## config.mk

```make
export PLATFORM = asap7
export DESIGN_NAME = dst_reg_pipe_flat
export DESIGN_NICKNAME = d
export VERILOG_FILES = /design/src/rtl/dst_reg_pipe_pkg.sv /design/src/rtl/dst_reg_pipe_if.sv /design/src/rtl/dst_match_enc.sv /design/src/rtl/dst_reg_pipe.sv /design/src/flat_wrapper.sv
export SDC_FILE = /design/constraint.sdc
export NUM_CORES = 1
export LEC_CHECK = 0
export ABC_AREA = 1
export BUFFER_PORTS_ARGS = -buffer_cell BUFx4_ASAP7_75t_R
export CAP_MARGIN = 30
export CORE_MARGIN = 2
export CORE_UTILIZATION = 55
export CORNER = TC
export CTS_CLUSTER_DIAMETER = 8
export DETAILED_ROUTE_END_ITERATION = 12
export GPL_ROUTABILITY_DRIVEN = 0
export GPL_TIMING_DRIVEN = 0
export PLACE_DENSITY = 0.94
export SLEW_MARGIN = 10
export SYNTH_ARGS = -nofsm -noshare
export SYNTH_HDL_FRONTEND = slang
export SYNTH_SLANG_ARGS = --single-unit
```

## constraint.sdc

```tcl
# times in ps, capacitances in fF
create_clock -name i_clk -period 210 [get_ports i_clk]
set_input_delay 10.5 -clock i_clk [delete_from_list [all_inputs] [get_ports i_clk]]
set_output_delay 10.5 -clock i_clk [all_outputs]
set_load 5 [all_outputs]
```

## src/rtl/dst_reg_pipe_pkg.sv

```systemverilog
// Shared CPU definitions for destination-register tracking: destination-select
// encodings, default link register and forwarding-select width.
package dst_reg_pipe_pkg;

  typedef enum logic [1:0] {
    DST_RT   = 2'b00,
    DST_RD   = 2'b01,
    DST_LINK = 2'b10,
    DST_NONE = 2'b11
  } dst_sel_e;

  localparam int LINK_REG_DEFAULT = 31;
  localparam int FWD_W            = 4;
  localparam int MIN_STAGES       = 2;
  localparam int MAX_STAGES       = 8;

endpackage

```

## src/rtl/dst_reg_pipe_if.sv

```systemverilog
// Decode-side bundle of the destination-register pipe: entering instruction,
// pipeline control, source registers, and the write-back/forwarding results.
interface dst_reg_pipe_if #(
  parameter int BITS_REGS = 5
);
  import dst_reg_pipe_pkg::*;

  logic                 i_valid;
  dst_sel_e             i_dst_sel;
  logic [BITS_REGS-1:0] i_rt;
  logic [BITS_REGS-1:0] i_rd;
  logic                 i_reg_write;
  logic                 i_stall;
  logic                 i_flush;
  logic [BITS_REGS-1:0] i_src_a;
  logic [BITS_REGS-1:0] i_src_b;
  logic [BITS_REGS-1:0] o_wb_addr;
  logic                 o_wb_we;
  logic [FWD_W-1:0]     o_fwd_a;
  logic [FWD_W-1:0]     o_fwd_b;
  logic                 o_link_pending;

  modport master (
    output i_valid, i_dst_sel, i_rt, i_rd, i_reg_write,
    output i_stall, i_flush, i_src_a, i_src_b,
    input  o_wb_addr, o_wb_we, o_fwd_a, o_fwd_b, o_link_pending
  );

  modport slave (
    input  i_valid, i_dst_sel, i_rt, i_rd, i_reg_write,
    input  i_stall, i_flush, i_src_a, i_src_b,
    output o_wb_addr, o_wb_we, o_fwd_a, o_fwd_b, o_link_pending
  );

endinterface

```

## src/rtl/dst_match_enc.sv

```systemverilog
// Compares one source register against every in-flight destination and
// returns the youngest matching stage index plus one (0 = no match).
module dst_match_enc
  import dst_reg_pipe_pkg::*;
#(
  parameter int BITS_REGS = 5,
  parameter int STAGES    = 3
) (
  input  logic [STAGES-1:0][BITS_REGS-1:0] stg_addr,
  input  logic [STAGES-1:0]                stg_vld,
  input  logic [BITS_REGS-1:0]             src,
  output logic [FWD_W-1:0]                 fwd
);

  logic [STAGES-1:0] hit;

  always_comb begin
    hit = '0;
    for (int k = 0; k < STAGES; k++) begin
      hit[k] = stg_vld[k] && (stg_addr[k] == src) && (src != '0);
    end
  end

  // Walk oldest to youngest so the lowest matching index is the last written.
  always_comb begin
    fwd = '0;
    for (int k = STAGES - 1; k >= 0; k--) begin
      if (hit[k]) begin
        fwd = FWD_W'(k + 1);
      end
    end
  end

endmodule

```

## src/rtl/dst_reg_pipe.sv

```systemverilog
// Tracks the destination register of each in-flight instruction from EX to WB
// and derives write-back, operand-forwarding selects and a pending-link flag.
module dst_reg_pipe
  import dst_reg_pipe_pkg::*;
#(
  parameter int BITS_REGS = 5,
  parameter int STAGES    = 3,
  parameter int LINK_REG  = LINK_REG_DEFAULT
) (
  input  logic         i_clk,
  input  logic         i_reset_n,
  dst_reg_pipe_if.slave bus
);

  localparam logic [BITS_REGS-1:0] LINK_ADDR = BITS_REGS'(LINK_REG);

  logic [BITS_REGS-1:0]             entry_addr;
  logic                             entry_vld;
  logic [STAGES-1:0][BITS_REGS-1:0] addr_p;
  logic [STAGES-1:0]                vld_p;
  logic [STAGES-1:0]                link_hit;

  // Entry: destination select and write qualification (r0 is never written).
  always_comb begin
    entry_addr = bus.i_rt;
    unique case (bus.i_dst_sel)
      DST_RT:   entry_addr = bus.i_rt;
      DST_RD:   entry_addr = bus.i_rd;
      DST_LINK: entry_addr = LINK_ADDR;
      DST_NONE: entry_addr = bus.i_rt;
      default:  entry_addr = bus.i_rt;
    endcase
  end

  assign entry_vld = bus.i_valid && bus.i_reg_write &&
                     (bus.i_dst_sel != DST_NONE) && (entry_addr != '0);

  // Stage 0 .. STAGES-1: shift on advance; flush clears stage 0 even when stalled.
  always_ff @(posedge i_clk or negedge i_reset_n) begin
    if (!i_reset_n) begin
      addr_p <= '0;
      vld_p  <= '0;
    end else if (!bus.i_stall) begin
      addr_p[0] <= entry_addr;
      vld_p[0]  <= entry_vld && !bus.i_flush;
      for (int k = 1; k < STAGES; k++) begin
        addr_p[k] <= addr_p[k-1];
        vld_p[k]  <= vld_p[k-1];
      end
    end else if (bus.i_flush) begin
      vld_p[0] <= 1'b0;
    end
  end

  // Write-back: address is forced to 0 when the last stage carries no write.
  assign bus.o_wb_we   = vld_p[STAGES-1];
  assign bus.o_wb_addr = vld_p[STAGES-1] ? addr_p[STAGES-1] : '0;

  always_comb begin
    link_hit = '0;
    for (int k = 0; k < STAGES; k++) begin
      link_hit[k] = vld_p[k] && (addr_p[k] == LINK_ADDR);
    end
  end

  assign bus.o_link_pending = |link_hit;

  dst_match_enc #(
    .BITS_REGS (BITS_REGS),
    .STAGES    (STAGES)
  ) u_match_a (
    .stg_addr (addr_p),
    .stg_vld  (vld_p),
    .src      (bus.i_src_a),
    .fwd      (bus.o_fwd_a)
  );

  dst_match_enc #(
    .BITS_REGS (BITS_REGS),
    .STAGES    (STAGES)
  ) u_match_b (
    .stg_addr (addr_p),
    .stg_vld  (vld_p),
    .src      (bus.i_src_b),
    .fwd      (bus.o_fwd_b)
  );

endmodule

```

## src/flat_wrapper.sv

```systemverilog
// flat-port wrapper written by rule: the top's interface ports become plain ports
module dst_reg_pipe_flat import dst_reg_pipe_pkg::*;
#(
  parameter int BITS_REGS = 5,
  parameter int STAGES    = 3,
  parameter int LINK_REG  = LINK_REG_DEFAULT
)
  (i_clk, i_reset_n, bus_i_valid, bus_i_dst_sel, bus_i_rt, bus_i_rd, bus_i_reg_write, bus_i_stall, bus_i_flush, bus_i_src_a, bus_i_src_b, bus_o_wb_addr, bus_o_wb_we, bus_o_fwd_a, bus_o_fwd_b, bus_o_link_pending);
  dst_reg_pipe_if #(.BITS_REGS(BITS_REGS)) bus_i ();
  input  logic i_clk;
  input  logic i_reset_n;
  input wire logic [$bits(bus_i.i_valid)-1:0] bus_i_valid;
  input wire logic [$bits(bus_i.i_dst_sel)-1:0] bus_i_dst_sel;
  input wire logic [$bits(bus_i.i_rt)-1:0] bus_i_rt;
  input wire logic [$bits(bus_i.i_rd)-1:0] bus_i_rd;
  input wire logic [$bits(bus_i.i_reg_write)-1:0] bus_i_reg_write;
  input wire logic [$bits(bus_i.i_stall)-1:0] bus_i_stall;
  input wire logic [$bits(bus_i.i_flush)-1:0] bus_i_flush;
  input wire logic [$bits(bus_i.i_src_a)-1:0] bus_i_src_a;
  input wire logic [$bits(bus_i.i_src_b)-1:0] bus_i_src_b;
  output wire logic [$bits(bus_i.o_wb_addr)-1:0] bus_o_wb_addr;
  output wire logic [$bits(bus_i.o_wb_we)-1:0] bus_o_wb_we;
  output wire logic [$bits(bus_i.o_fwd_a)-1:0] bus_o_fwd_a;
  output wire logic [$bits(bus_i.o_fwd_b)-1:0] bus_o_fwd_b;
  output wire logic [$bits(bus_i.o_link_pending)-1:0] bus_o_link_pending;
  assign bus_i.i_valid = bus_i_valid;
  assign bus_i.i_dst_sel = bus_i_dst_sel;
  assign bus_i.i_rt = bus_i_rt;
  assign bus_i.i_rd = bus_i_rd;
  assign bus_i.i_reg_write = bus_i_reg_write;
  assign bus_i.i_stall = bus_i_stall;
  assign bus_i.i_flush = bus_i_flush;
  assign bus_i.i_src_a = bus_i_src_a;
  assign bus_i.i_src_b = bus_i_src_b;
  assign bus_o_wb_addr = bus_i.o_wb_addr;
  assign bus_o_wb_we = bus_i.o_wb_we;
  assign bus_o_fwd_a = bus_i.o_fwd_a;
  assign bus_o_fwd_b = bus_i.o_fwd_b;
  assign bus_o_link_pending = bus_i.o_link_pending;
  dst_reg_pipe #(.BITS_REGS(BITS_REGS), .STAGES(STAGES), .LINK_REG(LINK_REG)) u_core (.i_clk(i_clk), .i_reset_n(i_reset_n), .bus(bus_i));
endmodule
```

### Yosys cells after proc, flatten, opt, wreduce, memory -nomap -nowiden

Index checks and enable logic that the tools add are counted.
Widths: inputs -> output; s select.

| word-level totals | value |
|---|---|
| output and inout port bits | 15 |
| register bits | 18 |
| input bits | 28 |
| logic and storage cells | 55 |

| cells by class | value |
|---|---|
| multiplexer cells | 10 |
| reductions and logical operators | 26 |
| equality and inequality tests | 14 |

Operators by type and width:

| cell | number |
|---|---|
| $eq 5x5->1 | 6 |
| $logic_and 1x1->1 | 19 |
| $mux 4 | 4 |
| $eq 5x5->1 const B | 3 |
| $pmux 5 s3 | 1 |
| $reduce_bool 5->1 | 3 |
| $mux 5 | 1 |
| $eq 2x2->1 const B | 2 |
| $mux 2 | 2 |
| $reduce_or 3->1 | 1 |
| $eq 2x1->1 const B | 1 |
| $logic_not 2->1 | 1 |
| $mux 1 | 2 |
| $ne 2x1->1 const B | 1 |
| $ne 2x2->1 const B | 1 |
| $reduce_or 2->1 | 1 |
| $logic_not 1->1 | 1 |

### Depth between registers and ports, before layout

Gate-level depths: netlist (run 1).

| logic depth | value |
|---|---|
| depth after elaboration | 7 |
| gate-level depth with buffers | 8 |
| gate-level depth less buffers | 8 |

### Cells and area by module

A second synthesis (run 1) with hierarchy kept.

| unflattened totals | value |
|---|---|
| cell total of the unflattened synthesis | 248 |
| area total of the unflattened synthesis | 29.379 um^2 |

Modules (own cells, without submodules):

| module | sequential area each (um^2) | times used | area each (um^2) | cells each |
|---|---|---|---|---|
| dst_reg_pipe | 6.823 | 1 | 14.915 | 112 |
| dst_match_enc | 0.000 | 2 | 7.232 | 68 |

### Worst setup path after synthesis (run 1)

No wires, ideal clock.

| timing | value |
|---|---|
| kind | register -> output |
| start | register u_core.addr_p[6] (netlist bit) |
| end | output bus_o_fwd_b[0] |
| buffers on the path | 0 |
| arrival | 195.8 ps |
| path slack | 3.6 ps |
| data required time | 199.5 ps |
| cell stages (with the launch flop) | 7 |
| cell sequence | DFFASRHQNx1 XOR2x2 NAND2x1 NOR3x1 NAND2x1 INVx1 OAI21x1 |

| on the way | value |
|---|---|
| cells in the longest elaborated chain, start to end | 5 |

Ends and longest elaborated chain:

| element | line | source |
|---|---|---|
| from (decl) | dst_reg_pipe.sv:19 | `logic [STAGES-1:0][BITS_REGS-1:0] addr_p;` |
| from (signal, indexed assignment) | dst_reg_pipe.sv:47 | `addr_p[k] <= addr_p[k-1];` |
| $eq 5x5->1 | dst_match_enc.sv:20 | `hit[k] = stg_vld[k] && (stg_addr[k] == src) && (src != '0);` |
| $logic_and 1x1->1 (2 in series) | dst_match_enc.sv:20 |  |
| $mux 4 (2 in series) | dst_match_enc.sv:28 | `if (hit[k]) begin` |
| to (decl) | flat_wrapper.sv:24 | `output wire logic [$bits(bus_i.o_fwd_b)-1:0] bus_o_fwd_b;` |

Every way passes these cells.

### Worst setup path after layout (run 1)

| timing | value |
|---|---|
| start | register u_core.addr_p[6] (netlist bit) |
| end | output bus_o_fwd_a[0] |

| on the way | value |
|---|---|
| cells in the longest elaborated chain, start to end | 5 |

Ends and longest elaborated chain:

| element | line | source |
|---|---|---|
| $eq 5x5->1 | dst_match_enc.sv:20 |  |
| $logic_and 1x1->1 (2 in series) | dst_match_enc.sv:20 |  |
| $mux 4 (2 in series) | dst_match_enc.sv:28 |  |
| to (decl) | flat_wrapper.sv:23 | `output wire logic [$bits(bus_i.o_fwd_a)-1:0] bus_o_fwd_a;` |

Every way passes these cells.

==> flow_metrics.py, run 1 <==
metrics = {
    "status": {
        "outcome": "finished, violations left",
        "failed_checks": "negative setup slack",
    },
    "critical_path": {
        "crit_path_cell_trace": "XNOR2x2 -> AO21x1 -> NOR2x1 -> NAND2x1 -> INVx1 -> OAI21x1 -> BUFx6f",
        "slowest_delay_ps": 75,
        "cp_data_required_time_ps": 200,
        "setup.worst_path.start_class": "register",
        "critPathSlowestCell": "DFFASRHQNx1",
        "timing.critical_path.to_type": "output port",
        "worstPathArrival_ps": 258,
        "path_class": "register to output port",
        "worstPathMaxFanout": 3,
    },
    "floorplan": {
        "top_level_ports": 43,
        "floorplan.initialDensity_pct": 59.5,
        "floorplan.die.height_um": 10.6,
        "die_area_um2": 113,
        "coreArea_um2": 40.6,
        "die_x_um": 10.6,
        "num_rows": 23,
    },
    "route": {
        "detailroute.via_count": 1948,
        "dr_wl_m4_um": 56,
        "drtPass1Iterations": 2,
        "detail_route.wirelength_um": 578,
        "wl_m2_um": 176,
        "detailedRoute.firstIterationViolations": 47,
        "wl_per_cell_um": 1.78,
        "postRouteAntennaNets": 0,
        "route.m3.wl_um": 311,
        "post_drt_via_cell_ratio": 6.01,
        "drc_errors": 0,
    },
    "synthesis": {
        "post_synth_inst_count": 191,
        "synth_seq_cells": 18,
        "ys_warn_count": 1,
        "asyncSetResetFlopFracSynth_pct": 100,
        "synth_cell_area_um2": 24.2,
        "netlist_top_cells_count": "INVx1, NOR2x1, DFFASRHQNx1",
        "synth.yosys.seq_area_share_pct": 28.2,
        "synth_cell_types": 28,
        "synth.largest_area_cell": "DFFASRHQNx1",
        "synthDominantCellAreaShare_pct": 28.2,
        "avgSynthCellArea_um2": 0.126,
        "synth_flop_cell": "DFFASRHQNx1",
        "synthTopCellsByArea": "DFFASRHQNx1, NOR2x1, XOR2x2",
    },
    "timing": {
        "final_max_slew_viol_count": 0,
        "worst_slew_margin_rel_pct": 75.5,
        "timing.final.crit_period_ps": 269,
        "setup_repair_after_global_routing_missed_its_margin": "yes",
        "final-hold-violation-count": 0,
        "clock.fmax_mhz": 3720,
        "finClkSkew_ps": 2.64,
        "report.final.setup_viol": 6,
        "worst_setup_slack_final_ps": -58.7,
        "final.period_utilization_pct": 128,
        "worst_pin_slew_ps": 78.5,
        "fin_worst_hold_slack_ps": 5.06,
    },
    "global_routing": {
        "grt_first_pass_wirelength_um": 916,
        "grt_pass1_vias": 1900,
        "leftover_overflow_at_the_end_of_global_routing": 0,
        "grt_start_max_net_pins": 19,
        "grt_use_total_pct": 6.35,
    },
    "cts": {
        "cts_tree": "done",
        "clkTransAtPathRegs_ps": 29,
        "clock_latency_ps": 44,
        "clock-root-buffer": "BUFx2",
        "cts_sinks": 18,
        "ctsLongestPathBuffers": 2,
        "number_of_buffers_created_by_cts": 3,
        "ctsHtreeMaxLevel": 1,
    },
    "power": {
        "power.density_cell_area_nw_per_um2": 9520,
        "static-leakage-power_uw": 0.0272,
        "post-layout-total-power_uw": 314,
        "ir_drop_mv": 3.70,
    },
    "final_layout": {
        "diodes": 0,
        "multi_input_area_um2": 15.2,
        "regArea_um2": 6.82,
        "nets": 308,
        "fillerInstances": 163,
        "fraction_of_the_core_area_covered_by_cells_at_the_end_of_the_flow_pct": 81.4,
        "proportion_of_layout_cells_with_a_drive_suffix_above_1_pct": 43.2,
        "area_delta_synth_final_pct": 36.8,
    },
    "placed_design": {
        "dp_hpwl_um": 429,
        "buffers_on_ports": 37,
    },
    "worst_hold_path": {
        "hold_path_class": "primary input to register",
    },
    "flow_run": {
        "drv_cap": 0,
    },
}
cell type report:
class,count,share of cell area [%]
Tap cell,46,4.06
Sequential cell,18,20.7
Tie cell,22,2.91
Inverter,29,4.06
Multi-Input combinational cell,132,46.0
Timing Repair Buffer,64,19.0
Clock buffer,3,0.662
Buffer,10,2.69
per-layer routing:
metal	track usage, %	vias up	part of all wire [%]
M1	-	755	-
M7	0	-	0
M2	11.8	998	30
M3	14.5	157	54
M6	0	0	0
M5	2.44	0	5.9
M4	1.69	38	9.7
kinds of logic after synthesis:
group / count (synthesis) / share of synthesized area (%)
DFF: 18 / 28.2
xor gates and xnor gates: 23 / 15.3
AOI/OAI and AO/OA: 39 / 17.3
buffers and inverters: 39 / 8.75
other: 2 / 0.362
and+or+nand+nor: 70 / 30.1
metrics by stage:
step                instances  setup slack, ps  setup TNS [ps]  cell area [um2]
CTS                       320            -57.1            -276             32.4
floorplan                 211             3.65               0             25.0
finish                    324            -58.7            -276             33.0
detailed placement        294            -24.3           -73.2             30.2
global route              324            -66.8            -320             33.0
global placement          294            -21.6           -66.8             30.2
worst paths after layout:
check,startpoint,end,slack [ps],cells past startpoint
max,u_core.addr_p[6]$_DFFE_PN0N_,bus_o_fwd_a[0],-59,7
min,bus_i_valid,u_core.vld_p[0]$_DFFE_PN0P_,5,4
max reg2reg,u_core.addr_p[0]$_DFFE_PN0N_,u_core.addr_p[0]$_DFFE_PN0N_,32,4
min reg2reg,u_core.addr_p[8]$_DFFE_PN0N_,u_core.addr_p[8]$_DFFE_PN0N_,84,2
max in group asynchronous,i_reset_n,u_core.addr_p[3]$_DFFE_PN0N_,178,3
min in group asynchronous,i_reset_n,u_core.addr_p[13]$_DFFE_PN0N_,9,3
layout by cell type, fill, tap and decap left out:
master | synthesis | routed
AND2x2 | 6 | 6
AND3x1 | 2 | 2
AND4x1 | 3 | 3
AND5x2 | 1 | 1
AO21x1 | 14 | 14
AOI21x1 | 8 | 8
AOI22x1 | 2 | 2
BUFx2 | 8 | 23
BUFx3 | 1 | 14
BUFx4 | 0 | 31
BUFx6f | 1 | 9
DFFASRHQNx1 | 18 | 18
INVx1 | 28 | 26
INVx2 | 0 | 2
INVx4 | 0 | 1
NAND2x1 | 11 | 11
NAND2x2 | 1 | 1
NAND3x1 | 9 | 9
NOR2x1 | 28 | 27
NOR2x2 | 0 | 1
NOR3x1 | 2 | 2
OA21x2 | 5 | 5
OAI21x1 | 8 | 8
OAI22x1 | 2 | 2
OR2x2 | 3 | 3
OR3x1 | 2 | 2
OR4x1 | 2 | 2
TIEHIx1 | 1 | 18
TIELOx1 | 1 | 4
XNOR2x2 | 8 | 8
XOR2x2 | 15 | 15
registers in the layout, indices dropped and copies added (netlist names):
name,count
u_core.addr_p,15
u_core.vld_p,3
critical path: cells and delay by family (launching register included):
kind | cells | cell delay [ps]
DFF | 1 | 75
buffers and inverters | 2 | 35
xor gates and xnor gates | 1 | 41
and+or+nand+nor | 2 | 25
AOI/OAI and AO/OA | 2 | 37
report_power, final:
| part | total, uW | switching (uW) | internal (uW) |
|---|---|---|---|
| registers | 111 | 15.4 | 95.9 |
| logic | 160 | 73.6 | 85.9 |
| clock network | 43.6 | 28.6 | 14.9 |
| total | 314 | 118 | 197 |
timing repair:
action / in CTS / in global routing
resized for setup: 11 / 8
pin swaps: 18 / 6
setup buffers: 11 / 3
endpoints found under the hold margin: 23 / 1
endpoints found under the setup margin: 5 / 7
hold buffers: 12 / 1
Power figures use the tool's default switching activity.
==> run 2: changes to the inputs <==
BUFFER_PORTS_ARGS = not set   (was -buffer_cell BUFx4_ASAP7_75t_R)
CORE_UTILIZATION = 63   (was 55)
DONT_BUFFER_PORTS = 1   (was not set)
PLACE_DENSITY = 0.81   (was 0.94)
==> run 2 against run 1 <==
Against the previous run: largest power group unchanged; register-to-register slack lost 5 ps; combinational power decreased by 11%; largest cell class unchanged; utilization up 1.9 points; the run ends with negative hold slack, negative setup slack unresolved.
==> flow_metrics.py, run 2 (same netlist as run 1, synthesis figures left out) <==
metrics = {
    "status": {
        "outcome": "finished, violations left",
        "failed_checks": "negative hold slack, negative setup slack",
    },
    "cts": {
        "ctsHtreeMaxLevel": 1,
        "cts_tree": "done",
        "number_of_buffers_created_by_cts": 3,
        "cts_sinks": 18,
        "clock-root-buffer": "BUFx2",
        "clock_latency_ps": 46,
        "ctsLongestPathBuffers": 2,
        "clkTransAtPathRegs_ps": 32,
    },
    "timing": {
        "report.final.setup_viol": 5,
        "worst_setup_slack_final_ps": -53.2,
        "fin_worst_hold_slack_ps": -0.221,
        "worst_pin_slew_ps": 75.3,
        "setup_repair_after_global_routing_missed_its_margin": "yes",
        "finClkSkew_ps": 4.21,
        "final.period_utilization_pct": 125,
        "timing.final.crit_period_ps": 263,
        "final.setup.tns_ps": -258,
        "final-hold-violation-count": 2,
        "clock.fmax_mhz": 3800,
        "worst_slew_margin_rel_pct": 76.5,
        "final_max_slew_viol_count": 0,
    },
    "route": {
        "drc_errors": 0,
        "route.m3.wl_um": 322,
        "drtPass1Iterations": 2,
        "postRouteAntennaNets": 0,
        "dr_wl_m4_um": 64,
        "wl_per_cell_um": 1.99,
        "wl_m2_um": 168,
        "detailroute.via_count": 1911,
        "detail_route.wirelength_um": 596,
        "post_drt_via_cell_ratio": 6.37,
        "detailedRoute.firstIterationViolations": 27,
    },
    "placed_design": {
        "dp_worst_setup_slack_ps": -11.6,
        "buffers_on_ports": 0,
        "dp_hpwl_um": 416,
        "placement.cell_area_um2": 26.3,
    },
    "global_routing": {
        "grt_start_max_net_pins": 19,
        "grt_first_pass_wirelength_um": 894,
        "grt_use_total_pct": 6.96,
        "grt_pass1_vias": 1798,
        "leftover_overflow_at_the_end_of_global_routing": 0,
    },
    "critical_path": {
        "worstReg2RegStart": "u_core.vld_p[0]$_DFFE_PN0P_",
        "worstPathMaxFanout": 4,
        "worstSetupEndpoint": "bus_o_fwd_a[0]",
        "crit-reg2reg-capture": "u_core.vld_p[0]$_DFFE_PN0P_",
        "timing.critical_path.to_type": "output port",
        "critPathSlowestCell": "DFFASRHQNx1",
        "cp_data_required_time_ps": 200,
        "critical_path.top_delay_family": "flip-flops",
        "path_class": "register to output port",
        "path_length_in_cells_of_the_critical_path": 4,
        "worstPathArrival_ps": 253,
        "critPathBufInv": 0,
        "crit_path_cell_trace": "XOR2x2 -> AND4x1 -> NAND2x1 -> OAI21x1",
        "setup.worst_path.start_class": "register",
        "startpoint_of_the_worst_setup_timing_path": "u_core.addr_p[14]$_DFFE_PN0N_",
        "regToRegSetupSlack_ps": 27,
        "ff2ff_path_depth": 5,
        "slowest_delay_ps": 83,
    },
    "floorplan": {
        "floorplan.die.height_um": 10.2,
        "coreArea_um2": 36.2,
        "die_x_um": 10.2,
        "floorplan.initialDensity_pct": 66.7,
        "die_area_um2": 104,
        "num_rows": 22,
        "top_level_ports": 43,
    },
    "worst_hold_path": {
        "hold_path_class": "primary input to asynchronous set/reset pin",
    },
    "final_layout": {
        "layout.cell_area.non_filler_um2": 30.2,
        "top_library_cells_by_usage_in_the_layout_fill_and_taps_aside": "BUFx2, NOR2x1, INVx1",
        "diodes": 0,
        "proportion_of_layout_cells_with_a_drive_suffix_above_1_pct": 37.9,
        "largest_reg_flops": 15,
        "mostFrequentLayoutCell": "BUFx2",
        "fillerInstances": 150,
        "max_flop_register": "u_core.addr_p",
        "area_delta_synth_final_pct": 25.0,
        "nets": 285,
        "biggestRegsByFlops": "u_core.addr_p (15), u_core.vld_p (3)",
    },
    "power": {
        "ir_drop_mv": 3.91,
        "power.density_cell_area_nw_per_um2": 10500,
        "static-leakage-power_uw": 0.0226,
    },
    "flow_run": {
        "drv_cap": 0,
    },
}
[run 2: routing by layer]
metal  share of wire [%]  up-vias  global-route usage, %
M1                     -      710                      -
M2                    28     1012                   12.0
M3                    54      156                   16.2
M4                    11       33                   2.44
M5                   6.9        0                   2.88
M6                     0        0                      0
M7                     0        -                      0
[run 2: worst min path at each step]
stage | startpoint | endpoint | slack [ps] | cells past startpoint
after floorplan | i_reset_n | u_core.addr_p[0]$_DFFE_PN0N_ | -11 | 0
after global placement | i_reset_n | u_core.vld_p[2]$_DFFE_PN0N_ | -10 | 0
after detailed placement | i_reset_n | u_core.vld_p[2]$_DFFE_PN0N_ | -10 | 0
after CTS | i_reset_n | u_core.addr_p[14]$_DFFE_PN0N_ | 0.5 | 3
after global routing | bus_i_reg_write | u_core.vld_p[0]$_DFFE_PN0P_ | 0.5 | 4
final | i_reset_n | u_core.vld_p[1]$_DFFE_PN0N_ | -0.2 | 3
[run 2: report_power, final]
part | switching, uW | internal, uW | total, uW
sequential | 17.1 | 95.8 | 113
combinational | 66.1 | 75.6 | 142
clock | 31.6 | 30.7 | 62.3
total | 115 | 202 | 317
[run 2: layout make-up]
class                      count  area (um2)  area share, %
buffer                        10       0.875           2.90
clock buffer                   4       0.394           1.30
inverter                      29        1.34           4.44
multi-input combinational    132        15.3           50.6
sequential                    18        6.82           22.6
tap                           44        1.28           4.25
tie                           22       0.962           3.19
timing repair buffer          41        3.25           10.8
[run 2: tightest hold or removal path, delay by kind of cell]
| family | cells | cell delay (ps) |
|---|---|---|
| buf+inv | 3 | 72 |
[run 2: per-stage QoR]
step	instances	util, %	power [uW]	hold WS, ps
2_1_floorplan	211	-	214	-10.7
3_3_place_gp	255	72.6	223	-10.2
3_5_place_dp	255	72.6	225	-10.3
4_1_cts	294	81.8	308	0.503
5_1_grt	300	83.3	325	0.460
6_report	300	83.3	317	-0.221
[run 2: timing repair]
item | CTS | global route
setup buffers | 12 | 6
hold buffers | 23 | 0
setup endpoints to repair | 5 | 5
pin swaps | 11 | 5
endpoints found under the hold margin | 32 | 0
gates resized for setup | 3 | 2
==> run 3: changes to the inputs <==
--- a/config.mk
+++ b/config.mk
@@ -16,3 +16,2 @@
 export GPL_ROUTABILITY_DRIVEN = 0
-export GPL_TIMING_DRIVEN = 0
 export PLACE_DENSITY = 0.81
==> constraint.sdc (replaced) <==
# times in ps, capacitances in fF
create_clock -name i_clk -period 210 [get_ports i_clk]
set_input_delay 31.5 -clock i_clk [delete_from_list [all_inputs] [get_ports i_clk]]
set_output_delay 31.5 -clock i_clk [all_outputs]
set_load 5 [all_outputs]
==> run 3 against run 2 <==
Against the previous run: the run ends with negative setup slack unresolved; sequential cell count unchanged; count of clock-buffer cells in the layout down 1; combinational power up 4%; clock power down 29%; critical endpoint unchanged; highest routed layer unchanged.
==> flow_metrics.py, run 3 (same netlist as run 1, synthesis figures left out) <==
metrics = {
    "route": {
        "drtPass1Iterations": 4,
        "detailroute.via_count": 1815,
        "topRoutingLayerUsed": "M5",
        "dr_wl_m4_um": 69,
        "detail_route.wirelength_um": 592,
        "detailedRoute.firstIterationViolations": 41,
        "wl_m2_um": 159,
        "post_drt_via_cell_ratio": 6.22,
        "drc_errors": 0,
        "route.m3.wl_um": 327,
        "wl_per_cell_um": 2.03,
        "postRouteAntennaNets": 0,
    },
    "critical_path": {
        "critPathSlowestCell": "DFFASRHQNx1",
        "slowest_delay_ps": 80,
        "ff2ff_path_depth": 4,
        "path_class": "register to output port",
        "timing.critical_path.to_type": "output port",
        "worstPathArrival_ps": 248,
        "worstPathMaxFanout": 3,
        "setup.worst_path.start_class": "register",
        "cp_data_required_time_ps": 179,
        "crit_path_cell_trace": "XOR2x2 -> AND4x1 -> NAND2x1 -> OAI21x1",
    },
    "power": {
        "post-layout-total-power_uw": 305,
        "power.density_cell_area_nw_per_um2": 10100,
        "static-leakage-power_uw": 0.0227,
        "ir_drop_mv": 3.60,
    },
    "timing": {
        "worst_pin_slew_ps": 103,
        "setup_repair_after_global_routing_missed_its_margin": "yes",
        "final.period_utilization_pct": 133,
        "report.final.setup_viol": 10,
        "clock.fmax_mhz": 3580,
        "final_max_slew_viol_count": 0,
        "timing.final.crit_period_ps": 279,
        "finClkSkew_ps": 3.56,
        "worst_setup_slack_final_ps": -69.3,
        "final-hold-violation-count": 0,
        "fin_worst_hold_slack_ps": 1.46,
        "worst_slew_margin_rel_pct": 67.9,
    },
    "cts": {
        "cts_sinks": 18,
        "clkTransAtPathRegs_ps": 30,
        "cts_tree": "done",
        "number_of_buffers_created_by_cts": 3,
        "clock-root-buffer": "BUFx2",
        "ctsLongestPathBuffers": 2,
        "ctsHtreeMaxLevel": 1,
        "clock_latency_ps": 44,
    },
    "flow_run": {
        "drv_cap": 0,
    },
    "final_layout": {
        "biggestRegsByFlops": "u_core.addr_p (15), u_core.vld_p (3)",
        "fraction_of_the_core_area_covered_by_cells_at_the_end_of_the_flow_pct": 83.1,
        "multi_input_area_um2": 15.6,
        "fillerInstances": 155,
        "mostFrequentLayoutCell": "BUFx3",
        "top_library_cells_by_usage_in_the_layout_fill_and_taps_aside": "BUFx3, INVx1, NOR2x1",
        "proportion_of_layout_cells_with_a_drive_suffix_above_1_pct": 38.3,
        "diodes": 0,
        "largest_reg_flops": 15,
        "max_flop_register": "u_core.addr_p",
        "area_delta_synth_final_pct": 24.7,
        "nets": 278,
        "regArea_um2": 6.82,
    },
    "global_routing": {
        "grt_pass1_vias": 1833,
        "grt_use_total_pct": 7.05,
        "grt_start_max_net_pins": 25,
        "grt_first_pass_wirelength_um": 908,
        "leftover_overflow_at_the_end_of_global_routing": 0,
    },
    "placed_design": {
        "dp_hpwl_um": 448,
        "buffers_on_ports": 0,
    },
    "status": {
        "outcome": "finished, violations left",
        "failed_checks": "negative setup slack",
    },
    "floorplan": {
        "floorplan.die.height_um": 10.2,
        "floorplan.initialDensity_pct": 66.7,
        "die_area_um2": 104,
        "die_x_um": 10.2,
        "coreArea_um2": 36.2,
        "top_level_ports": 43,
        "num_rows": 22,
    },
    "worst_hold_path": {
        "hold_path_class": "primary input to register",
        "whs_path_cells": 3,
    },
}
[run 3: cell count changes in the layout (fill, tap and decap cells not counted), sizes merged]
cell	previous run	this run
BUF	55	47
[run 3: path summary, 6_finish.rpt]
check | from | to | slack [ps]
worst max register to register | u_core.addr_p[10]$_DFFE_PN0N_ | u_core.addr_p[10]$_DFFE_PN0N_ | 31
worst min-delay path | bus_i_valid | u_core.vld_p[0]$_DFFE_PN0P_ | 1
worst min register to register | u_core.addr_p[1]$_DFFE_PN0N_ | u_core.addr_p[6]$_DFFE_PN0N_ | 86
min in group asynchronous | i_reset_n | u_core.addr_p[4]$_DFFE_PN0N_ | 8
worst max-delay path | u_core.addr_p[14]$_DFFE_PN0N_ | bus_o_fwd_a[0] | -69
max in group asynchronous | i_reset_n | u_core.addr_p[9]$_DFFE_PN0N_ | 180
[run 3: critical path: cells and delay by family (launching register included)]
family / cells / cell delay (ps)
simple gates: 2 / 50
xor+xnor: 1 / 42
compound gates: 1 / 32
flops: 1 / 80
[run 3: routing by layer]
layer	track usage [%]	up-vias
M1	-	694
M2	11.3	957
M3	16.9	129
M4	2.92	35
M5	2.68	0
M6	0	0
M7	0	-
[run 3: metrics by stage]
stage / setup WS [ps] / setup TNS [ps] / area (um2) / cells
2_1_floorplan: -14.2 / -42.8 / 25.1 / 211
3_3_place_gp: -14.6 / -59.7 / 27.9 / 272
3_5_place_dp: -18.2 / -74.9 / 27.9 / 272
4_1_cts: -68.9 / -454 / 30.0 / 291
5_1_grt: -75.9 / -519 / 30.1 / 292
6_report: -69.3 / -458 / 30.1 / 292
[run 3: where the power goes]
group          internal [uW]  switching (uW)  leakage [uW]
Sequential              95.8            16.8       0.00320
Combinational           80.1            68.0        0.0193
Clock                   15.0            29.3      0.000205
[run 3: area by class of cell]
class | instances | share of cell area (%)
Multi-Input combinational cell | 132 | 51.6
Sequential cell | 18 | 22.7
Timing Repair Buffer | 44 | 13.0
Inverter | 29 | 4.55
Tap cell | 44 | 4.26
Tie cell | 22 | 3.19
Clock buffer | 3 | 0.726
[run 3: what timing repair did]
item                                    in CTS  in global routing
endpoints found under the setup margin      11                 11
resized for setup                           13                  3
pin swaps                                    8                  6
setup buffers                                4                  2
hold buffers                                12                  0
endpoints found under the hold margin       34                  0
